`src/rtl/sync_fifo_param.sv`:
```
// Parametrised single-clock FIFO with fill level, almost flags, sticky error flags
// and a selectable registered or show-ahead read port.
module sync_fifo_param #(
  parameter int DATA_WIDTH         = 16,
  parameter int LOG2_DEPTH         = 3,
  parameter int SHOWAHEAD          = 0,
  parameter int ALMOST_FULL_LEVEL  = 6,
  parameter int ALMOST_EMPTY_LEVEL = 1
) (
  input  logic                  clock,
  input  logic                  reset_n,
  input  logic                  clear,
  input  logic                  write,
  input  logic [DATA_WIDTH-1:0] data_in,
  input  logic                  read,
  output logic [DATA_WIDTH-1:0] data_out,
  output logic                  full,
  output logic                  empty,
  output logic                  almost_full,
  output logic                  almost_empty,
  output logic [LOG2_DEPTH:0]   level,
  output logic                  overflow,
  output logic                  underflow
);

  localparam int DEPTH = 1 << LOG2_DEPTH;
  localparam int PW    = LOG2_DEPTH + 1;
  localparam logic [PW-1:0] AF_LVL = PW'(ALMOST_FULL_LEVEL);
  localparam logic [PW-1:0] AE_LVL = PW'(ALMOST_EMPTY_LEVEL);

  logic [DATA_WIDTH-1:0] mem_q [DEPTH];
  logic [PW-1:0]         wptr_q, wptr_d;
  logic [PW-1:0]         rptr_q, rptr_d;
  logic                  ovf_q, ovf_d;
  logic                  udf_q, udf_d;
  logic                  wr_accept;
  logic                  rd_accept;
  logic [DATA_WIDTH-1:0] rd_data;

  // Status flags derive only from registered pointers; the extra pointer bit separates full from empty
  always_comb begin
    level        = wptr_q - rptr_q;
    empty        = (wptr_q == rptr_q);
    full         = (wptr_q[LOG2_DEPTH] != rptr_q[LOG2_DEPTH]) &&
                   (wptr_q[LOG2_DEPTH-1:0] == rptr_q[LOG2_DEPTH-1:0]);
    almost_full  = (level >= AF_LVL);
    almost_empty = (level <= AE_LVL);
    wr_accept    = write & ~full;
    rd_accept    = read & ~empty;
    rd_data      = mem_q[rptr_q[LOG2_DEPTH-1:0]];
    overflow     = ovf_q;
    underflow    = udf_q;
  end

  // Next-state for pointers and sticky error flags; clear wins over any request
  always_comb begin
    wptr_d = wptr_q;
    rptr_d = rptr_q;
    ovf_d  = ovf_q;
    udf_d  = udf_q;
    if (clear) begin
      wptr_d = {PW{1'b0}};
      rptr_d = {PW{1'b0}};
      ovf_d  = 1'b0;
      udf_d  = 1'b0;
    end else begin
      if (wr_accept) wptr_d = wptr_q + PW'(1);
      else           wptr_d = wptr_q;
      if (rd_accept) rptr_d = rptr_q + PW'(1);
      else           rptr_d = rptr_q;
      ovf_d = ovf_q | (write & full);
      udf_d = udf_q | (read & empty);
    end
  end

  // Pointer and flag state
  always_ff @(posedge clock or negedge reset_n) begin
    if (!reset_n) begin
      wptr_q <= {PW{1'b0}};
      rptr_q <= {PW{1'b0}};
      ovf_q  <= 1'b0;
      udf_q  <= 1'b0;
    end else begin
      wptr_q <= wptr_d;
      rptr_q <= rptr_d;
      ovf_q  <= ovf_d;
      udf_q  <= udf_d;
    end
  end

  // Storage array is intentionally not reset; a write coinciding with clear is dropped
  always_ff @(posedge clock) begin
    if (wr_accept && !clear) mem_q[wptr_q[LOG2_DEPTH-1:0]] <= data_in;
  end

  if (SHOWAHEAD != 0) begin : g_showahead
    assign data_out = rd_data;
  end else begin : g_registered
    logic [DATA_WIDTH-1:0] dout_q;

    // Registered read port holds its value unless a read is accepted
    always_ff @(posedge clock or negedge reset_n) begin
      if (!reset_n)                dout_q <= {DATA_WIDTH{1'b0}};
      else if (rd_accept && !clear) dout_q <= rd_data;
    end

    assign data_out = dout_q;
  end

endmodule

```
`config.mk`:
```
export PLATFORM = asap7
export DESIGN_NAME = sync_fifo_param
export DESIGN_NICKNAME = d
export VERILOG_FILES = /design/src/rtl/sync_fifo_param.sv
export SDC_FILE = /design/constraint.sdc
export NUM_CORES = 1
export LEC_CHECK = 0
export BUFFER_PORTS_ARGS = -buffer_cell BUFx2_ASAP7_75t_R
export CORE_AREA = 1.5 1.5 15.1 15.3
export CORNER = TC
export CTS_CLUSTER_SIZE = 8
export DETAILED_ROUTE_END_ITERATION = 6
export DIE_AREA = 0 0 16.6 16.8
export PLACE_DENSITY = 0.85
export SLEW_MARGIN = 40
export SYNTH_ARGS = -nofsm -noshare
export SYNTH_HDL_FRONTEND = slang
export SYNTH_SLANG_ARGS = --single-unit
```
`constraint.sdc`:
```
# times in ps, capacitances in fF
create_clock -name clock -period 460 [get_ports clock]
set_clock_uncertainty 5 [all_clocks]
set_input_delay 115 -clock clock [delete_from_list [all_inputs] [get_ports clock]]
set_output_delay 115 -clock clock [all_outputs]
set_load 2 [all_outputs]
```
==> results of run 1 <==
==> sequential cells by signal, indices dropped and copies added (netlist names) <==
register and flops:
overflow 1, underflow 1, mem_q 128, wptr_q 4, data_out 16, rptr_q 4
==> kinds of logic after synthesis <==
kind of cell,count (synthesis),share of synthesized area
adder cells (fa/ha/maj),2,0.00369
XOR/XNOR,6,0.00882
AO/OA/AOI/OAI,270,0.252
AND/OR/NAND/NOR,238,0.193
other,1,0.000395
flip-flops,154,0.426
buffers and inverters,219,0.115
==> through the flow <==
stage	hold WS [ps]	total power (W)
detailed placement	59.8	0.000916
global placement	59.4	0.000912
finish	42.1	0.00128
global route	39.1	0.00132
CTS	42.2	0.00128
floorplan	58.3	0.000853
==> layout make-up <==
type,count,area (um^2),share of cell area
clock buffers,25,4.78,0.0398
clock inverters,7,0.612,0.00510
inverters,158,7.01,0.0584
multi-input cells,516,50.8,0.423
flip-flops and latches,154,47.2,0.393
well taps,100,2.92,0.0243
tie cells,26,1.14,0.00948
repair buffers,68,5.54,0.0462
repair inverters,1,0.0583,0.000486
==> layer usage <==
| metal | track usage | share of wire | wire length (um) | vias up |
|---|---|---|---|---|
| M1 | - | - | - | 3014 |
| M7 | 0 | 0 | 0 | - |
| M2 | 0.230 | 0.38 | 815 | 4120 |
| M4 | 0.0245 | 0.14 | 297 | 51 |
| M3 | 0.176 | 0.46 | 995 | 477 |
| M5 | 0.0219 | 0.022 | 47 | 0 |
| M6 | 0 | 0 | 0 | 0 |
==> cells in the final DEF, fill, tap and decap left out, drive strengths merged <==
master and n:
OR4 5, XOR2 3, OA31 16, AND2 9, DFFASRHQN 26, OR3 51, NOR2 7, AND5 2
AND3 84, NAND2 75, OAI21 2, BUF 93, XNOR2 3, DFFHQN 128, FA 2, TIEHI 26
AO21 137, OR5 1, OA21 82, AND4 4, INV 166, OA211 33
==> report_power, final <==
part / internal (W) / leakage [nW] / total, W / switching [W]
logic: 0.000189 / 65.0 / 0.000347 / 0.000158
registers: 0.000524 / 33.4 / 0.000560 / 0.0000363
clock network: 0.000219 / 7.76 / 0.000374 / 0.000155
total: 0.000931 / 106 / 0.00128 / 0.000350
==> worst max path at each step <==
stage,endpoint,cells after the start,slack (ps)
2_1_floorplan,almost_empty,9,0.7
3_3_place_gp,almost_empty,7,67
3_5_place_dp,almost_empty,6,64
4_1_cts,almost_empty,9,-14
5_1_grt,almost_empty,9,-28
6_report,almost_empty,9,-12
==> repair_timing <==
item,4_1_cts,5_1_grt
resized for setup,4,0
gates cloned,0,1
pin swaps,3,1
setup endpoints to repair,3,3
setup buffers,3,2
==> impl_metrics.json, run 1 <==
{
  "outcome": "finished with violations",
  "violations": "negative setup slack",
  "grt_overflow": 0,
  "avgSynthCellArea_um2": 0.124,
  "critPathTopFamily": "flip-flops",
  "pwr_density_cell_nw_per_um2": 10700,
  "layout-drive-gt1-share": 0.267,
  "synth_top_area_share": 0.337,
  "cp_data_arrival_time_ps": 352,
  "yosysMostFrequentCell": "INVx1",
  "period_share": 1.03,
  "gp_congestion": 0.534,
  "place_ws_ps": 63.8,
  "cts_tree": "built",
  "cp_num_buf_inv": 4,
  "antenna_cells": 0,
  "cts_buffer_depth": 2,
  "cp_max_fo": 4,
  "fin_nets": 965,
  "drtPass1Iterations": 4,
  "drtAntennaViolNets": 0,
  "setup_viol": 1,
  "grt_pass1_wl_um": 3390,
  "rr_worst_depth": 7,
  "max_clock_freq_ghz": 2.12,
  "cts_hold_buf": 0,
  "dp_hpwl_um": 1380,
  "tightest_slew_ps": 238,
  "fin_ws_ps": -11.5,
  "tns_ps": -11.5,
  "die_w_um": 16.6,
  "crit_chain": "INVx2, AND2x4, FAx1, INVx1, FAx1, XNOR2x2, OR3x1, INVx1, BUFx3",
  "syn_to_final_growth_pct": 8.39,
  "avgRoutedWirePerCell_um": 2.04,
  "place_area_um2": 114,
  "grt_max_degree": 95,
  "syn_inst": 890,
  "routed_via_density": 7.26,
  "core_um2": 183,
  "synth_area_leader_cell": "DFFHQNx1",
  "drt-initial-drc-count": 223,
  "rsz0062_at_grt": "true",
  "ys.flop_type": "DFFHQNx1",
  "yosysSeqAreaShare": 0.426,
  "start_util": 0.605,
  "regToRegSetupSlack_ps": 64,
  "htreeDepth": 4,
  "drv_slew": 0,
  "critPathLaunch": "rptr_q[0]",
  "fillers": 960,
  "wirelength_um": 2160,
  "crit_required_ps": 340,
  "placementRows": 50,
  "final_cell_count_no_fill": 1055,
  "via_count": 7662,
  "r2r-end": "mem_q[2][9]",
  "slowest_delay_ps": 63,
  "p_leak_nw": 106,
  "io_buffer_count": 46,
  "finalCriticalPeriod_ps": 472,
  "die_area_um2": 279,
  "r2r-start": "wptr_q[0]",
  "relSlewSlack": 0.255,
  "root_buffer": "BUFx4",
  "path_clk_slew_ps": 16,
  "crit_path_start_kind": "flop",
  "dp_cells": 1017,
  "cts_sinks": 154,
  "finalInstanceArea_um2": 120,
  "synth-async-reset-ratio": 0.169,
  "criticalPathCategory": "flop to output pin",
  "cts_made_buffers": 17,
  "yosys_warnings": 1,
  "ir_drop_mv": 3.78,
  "io_pins": 47,
  "grt_pass1_vias": 6812,
  "cp_slowest_cell": "DFFASRHQNx1",
  "die_h_um": 16.8,
  "insertion_delay_ps": 84,
  "final_util": 0.656,
  "hp-class": "input port to async pin",
  "yosysUniqueCellTypes": 33,
  "critPathCaptureType": "output pin",
  "maxCapViolations": 0,
  "grt_usage": 0.0929,
  "synth_area_um2": 111,
  "drc": 0,
  "synth_commonest_cells": "156 x INVx1, 137 x AO21x1, 128 x DFFHQNx1, 84 x AND3x1, 82 x OA21x2",
  "ys_top_cells_by_area": "DFFHQNx1 34%, AO21x1 11%, DFFASRHQNx1 8.9%",
  "hold_viol": 0,
  "synth_seq_cells": 154
}
Note: power is estimated with default switching activity, not from simulation.
==> run 2, diff against run 1 <==
Settings changed: CELL_PAD_IN_SITES_DETAIL_PLACEMENT from default to 1, CELL_PAD_IN_SITES_GLOBAL_PLACEMENT from default to 2, CORE_AREA 1.5 1.5 15.1 15.3 to 1.5 1.5 18.3 18.5, DIE_AREA 0 0 16.6 16.8 to 0 0 19.8 20, PLACE_DENSITY 0.85 to 0.84.
==> impl_metrics.json, run 2 (same netlist as run 1, synthesis figures left out) <==
{
  "finalInstanceArea_um2": 122,
  "slowest_delay_ps": 64,
  "cts_made_buffers": 17,
  "fin_ws_ps": -12.3,
  "dp_hpwl_um": 1620,
  "critPathCaptureType": "output pin",
  "io_pins": 47,
  "dp_cells": 1042,
  "io_buffer_count": 46,
  "crit_required_ps": 340,
  "cp_slowest_cell": "DFFASRHQNx1",
  "crit_chain": "INVx2, AND2x4, FAx1, INVx1, FAx1, XNOR2x2, OR3x1, INVx1, BUFx3",
  "finalCriticalPeriod_ps": 472,
  "cp_max_fo": 3,
  "die_w_um": 19.8,
  "drtAntennaViolNets": 0,
  "core_um2": 280,
  "critPathLaunch": "rptr_q[0]",
  "htreeDepth": 4,
  "final_util": 0.436,
  "crit_path_start_kind": "flop",
  "wirelength_um": 2430,
  "path_clk_slew_ps": 17,
  "relSlewSlack": 0.559,
  "gp_congestion": 0.542,
  "grt_pass1_wl_um": 3800,
  "r2r-start": "wptr_q[0]",
  "fin_nets": 967,
  "place_area_um2": 115,
  "largest_reg_flops": 128,
  "final_cell_mix": "155 x INVx1, 137 x AO21x1, 128 x DFFHQNx1",
  "hp-class": "input port to async pin",
  "avgRoutedWirePerCell_um": 2.24,
  "setup_viol": 1,
  "cts_tree": "built",
  "via_count": 7657,
  "pwr_density_cell_nw_per_um2": 10700,
  "maxCapViolations": 0,
  "outcome": "finished with violations",
  "final_cell_count_no_fill": 1081,
  "antenna_cells": 0,
  "die_h_um": 20,
  "die_area_um2": 396,
  "cts_buffer_depth": 2,
  "syn_to_final_growth_pct": 10.3,
  "grt_max_degree": 87,
  "tightest_slew_ps": 141,
  "drtPass1Iterations": 4,
  "layout_commonest_cell": "INVx1",
  "violations": "negative setup slack",
  "drv_slew": 0,
  "criticalPathCategory": "flop to output pin",
  "tns_ps": -12.3,
  "layout-drive-gt1-share": 0.270,
  "root_buffer": "BUFx4",
  "start_util": 0.395,
  "ir_drop_mv": 2.80,
  "fillers": 1774,
  "p_leak_nw": 109,
  "routed_via_density": 7.08,
  "drc": 0,
  "multi_input_area_um2": 50.8,
  "hold_viol": 0,
  "cts_sinks": 154,
  "max_clock_freq_ghz": 2.12,
  "grt_usage": 0.0748,
  "rsz0062_at_grt": "true",
  "hold_ws_ps": 41.0,
  "drt-initial-drc-count": 175,
  "placementRows": 62,
  "grt_pass1_vias": 7145,
  "period_share": 1.03,
  "cp_data_arrival_time_ps": 352,
  "grt_overflow": 0,
  "insertion_delay_ps": 85,
  "seqCellArea_um2": 47.2
}
-- run 2: changes by cell type in the layout (fill, tap and decap cells not counted), moves of 2 or more --
cell / previous run / this run
BUFx8: 3 / 0
INVx6: 0 / 2
CKINVDCx5p33: 0 / 2
INVx3: 4 / 2
BUFx24: 0 / 3
-- run 2: what timing repair did --
item,CTS,global route
pin swaps,3,1
hold buffers,0,0
setup buffers,5,1
gates cloned,0,1
endpoints found under the setup margin,3,3
resized for setup,4,1
-- run 2: critical path: cells and delay by family (launching register included) --
kind | cells | cell delay [ps]
simple gates | 2 | 51
fa+ha+maj | 2 | 47
buf+inv | 4 | 61
xor+xnor | 1 | 44
flops | 1 | 64
-- run 2: stage by stage --
step                      power [W]  setup WS, ps
after global routing        0.00135         -28.1
after detailed placement   0.000925          60.3
final                       0.00130         -12.3
after global placement     0.000918          64.9
after CTS                   0.00131         -15.2
after floorplan            0.000853         0.706
-- run 2: area by class of cell --
type	count	share of cell area
multi-input combinational	516	0.416
sequential	154	0.386
inverter	158	0.0574
timing repair buffer	70	0.0520
clock buffer	21	0.0362
tap	124	0.0296
clock inverter	11	0.0129
tie	26	0.00931
timing repair inverter	1	0.000477
-- run 2: routing by layer --
| metal | global-route usage | vias up | wire length [um] |
|---|---|---|---|
| M7 | 0 | - | 0 |
| M6 | 0 | 0 | 0 |
| M5 | 0.0164 | 0 | 49 |
| M4 | 0.0149 | 43 | 165 |
| M3 | 0.139 | 301 | 1080 |
| M2 | 0.195 | 4294 | 1130 |
| M1 | - | 3019 | - |
-- run 2: power by group --
group          internal (W)  switching (W)
Combinational      0.000192       0.000163
Sequential         0.000523      0.0000359
Clock              0.000215       0.000174
-- run 2: final timing paths --
path | to | slack (ps) | cells past startpoint
worst max-delay path | almost_empty | -12 | 9
max in group asynchronous | data_out[11] | 375 | 1
worst min register to register | mem_q[7][14] | 60 | 2
worst min-delay path | underflow | 41 | 1
min in group clock | mem_q[2][9] | 58 | 2
worst max register to register | mem_q[2][9] | 53 | 7
==> run 3, diff against run 2 <==
Settings changed: ABC_AREA from default to 1, CORE_AREA 1.5 1.5 18.3 18.5 to 1.5 1.5 18.9 19.1, DIE_AREA 0 0 19.8 20 to 0 0 20.4 20.6, GPL_ROUTABILITY_DRIVEN from default to 0, PLACE_DENSITY 0.84 to 0.85.
==> impl_metrics.json, run 3 <==
{
  "yosys_warnings": 1,
  "m3_length_um": 1440,
  "ys_top_cells_by_area": "DFFHQNx1 31%, AO21x1 14%, DFFASRHQNx1 8.1%",
  "tightest_slew_ps": 187,
  "crit_path_start_kind": "flop",
  "drv_slew": 0,
  "total_power_w": 0.00158,
  "cts_sinks": 154,
  "die_w_um": 20.4,
  "die_area_um2": 420,
  "cts_made_buffers": 17,
  "synth_top_area_share": 0.308,
  "p_sw_frac": 0.340,
  "synth-async-reset-ratio": 0.169,
  "largest_reg_flops": 128,
  "grt_usage": 0.0830,
  "antenna_cells": 0,
  "rsz0062_at_grt": "true",
  "dp_cells": 1112,
  "finalCriticalPeriod_ps": 459,
  "drt-initial-drc-count": 153,
  "critPathCaptureType": "output pin",
  "syn_inst": 967,
  "outcome": "complete, no violations",
  "syn_to_final_growth_pct": 10.3,
  "hold_viol": 0,
  "layout-drive-gt1-share": 0.189,
  "final_util": 0.446,
  "relSlewSlack": 0.416,
  "wl_m2_um": 1290,
  "grt_pass1_wl_um": 4390,
  "seqCellArea_um2": 47.2,
  "root_buffer": "BUFx4",
  "p_int_w": 0.00104,
  "maxCapViolations": 0,
  "ir_drop_mv": 3.44,
  "place_area_um2": 126,
  "fillers": 1923,
  "synth_commonest_cells": "197 x AO21x1, 128 x DFFHQNx1, 101 x INVx1, 88 x NAND2x1, 72 x NOR2x1",
  "via_count": 8510,
  "drtAntennaViolNets": 0,
  "p_leak_nw": 113,
  "routed_via_density": 7.36,
  "multi_input_area_um2": 63.5,
  "final_cell_count_no_fill": 1156,
  "p_seq_frac": 0.338,
  "fin_nets": 1038,
  "layout_commonest_cell": "AO21x1",
  "criticalPathCategory": "flop to output pin",
  "p_clk_frac": 0.289,
  "path_clk_slew_ps": 17,
  "die_h_um": 20.6,
  "synth_area_leader_cell": "DFFHQNx1",
  "combPwrFrac": 0.372,
  "io_buffer_count": 46,
  "avgRoutedWirePerCell_um": 2.57,
  "netSwitchingPower_w": 0.000537,
  "crit_required_ps": 340,
  "yosysMostFrequentCell": "AO21x1",
  "wl_m4_um": 215,
  "drtPass1Iterations": 4,
  "ys.flop_type": "DFFHQNx1",
  "cp_max_fo": 3,
  "final_cell_mix": "197 x AO21x1, 128 x DFFHQNx1, 96 x INVx1",
  "htreeDepth": 4,
  "synth_area_um2": 121,
  "core_um2": 300,
  "yosysUniqueCellTypes": 28,
  "cts_tree": "built",
  "start_util": 0.404,
  "max_clock_freq_ghz": 2.18,
  "dp_hpwl_um": 1780,
  "pwr_density_cell_nw_per_um2": 11800,
  "yosysSeqAreaShare": 0.389,
  "grt_max_degree": 70,
  "io_pins": 47,
  "setup_viol": 0,
  "drc": 0,
  "cts_buffer_depth": 2,
  "regToRegSetupSlack_ps": 76,
  "finalInstanceArea_um2": 134,
  "hp-class": "input port to async pin",
  "period_share": 0.997,
  "cp_data_arrival_time_ps": 339,
  "placementRows": 64,
  "avgSynthCellArea_um2": 0.126,
  "synth_seq_cells": 154,
  "wirelength_um": 2970,
  "grt_pass1_vias": 7886,
  "grt_overflow": 0,
  "insertion_delay_ps": 85
}
-- run 3: changes by cell type after synthesis, sizes merged, moves of 15 or more --
cell / change
NOR2: +66
OAI21: +65
AO21: +60
INV: -56
NAND3: +51
OR3: -47
OA211: -33
OA21: -18
AND3: -17
OA31: -16
BUF: +15
-- run 3: power groups by stage --
stage	clock [W]	combinational (W)	sequential [W]
global route	0.000471	0.000619	0.000538
global placement	0	0.000556	0.000547
floorplan	0	0.000461	0.000543
finish	0.000456	0.000588	0.000534
CTS	0.000461	0.000570	0.000535
detailed placement	0	0.000560	0.000548
-- run 3: path summary, 6_finish.rpt --
kind,endpoint,cells after the start,from
setup reg to reg,mem_q[2][5],10,rptr_q[0]
hold reg to reg,mem_q[7][5],2,mem_q[7][5]
max in group asynchronous,rptr_q[1],1,reset_n
hold / removal,data_out[1],1,reset_n
min in group clock,mem_q[0][6],3,data_in[6]
setup / recovery,almost_empty,9,wptr_q[0]
-- run 3: worst max-delay path: stages, from the launching register on --
cell and delay [ps]:
DFFASRHQNx1 65, INVx2 14, NOR2x1 14, FAx1 24, INVx1 18, FAx1 26, XNOR2x2 43, INVx2 11
NOR3x1 12, BUFx3 25
-- run 3: cell families after synthesis --
family | after synthesis | synth area share
fa+ha+maj | 2 | 0.00336
xor+xnor | 8 | 0.0109
other cells | 1 | 0.000360
simple gates | 290 | 0.242
buf+inv | 178 | 0.0880
compound gates | 334 | 0.267
flops | 154 | 0.389
-- run 3: repair_timing --
item | CTS | global route
gates resized for setup | 5 | 3
setup endpoints to repair | 5 | 5
pin swaps | 2 | 3
cloned | 0 | 2
setup buffers | 4 | 4
hold buffers | 0 | 0
-- run 3: routing by layer --
layer,vias up,GRT usage,share of wire
M1,3256,-,-
M2,4836,0.206,0.43
M3,388,0.167,0.48
M4,30,0.0168,0.072
M5,0,0.0126,0.010
M6,0,0,0
M7,-,0,0
-- run 3: layout make-up --
class / count / area share
tie: 26 / 0.00849
clock inverter: 6 / 0.00468
timing repair buffer: 80 / 0.0529
clock buffer: 26 / 0.0453
multi-input combinational: 634 / 0.474
inverter: 102 / 0.0341
sequential: 154 / 0.352
tap: 128 / 0.0279
-- run 3: metrics by stage --
| step | hold slack (ps) | worst slack, ps | TNS, ps |
|---|---|---|---|
| 2_1_floorplan | 56.1 | 14.7 | 0 |
| 3_3_place_gp | 57.4 | 62.6 | 0 |
| 3_5_place_dp | 57.8 | 54.6 | 0 |
| 4_1_cts | 45.2 | -8.49 | -21.4 |
| 5_1_grt | 44.1 | -17.7 | -37.5 |
| 6_report | 44.4 | 1.28 | 0 |
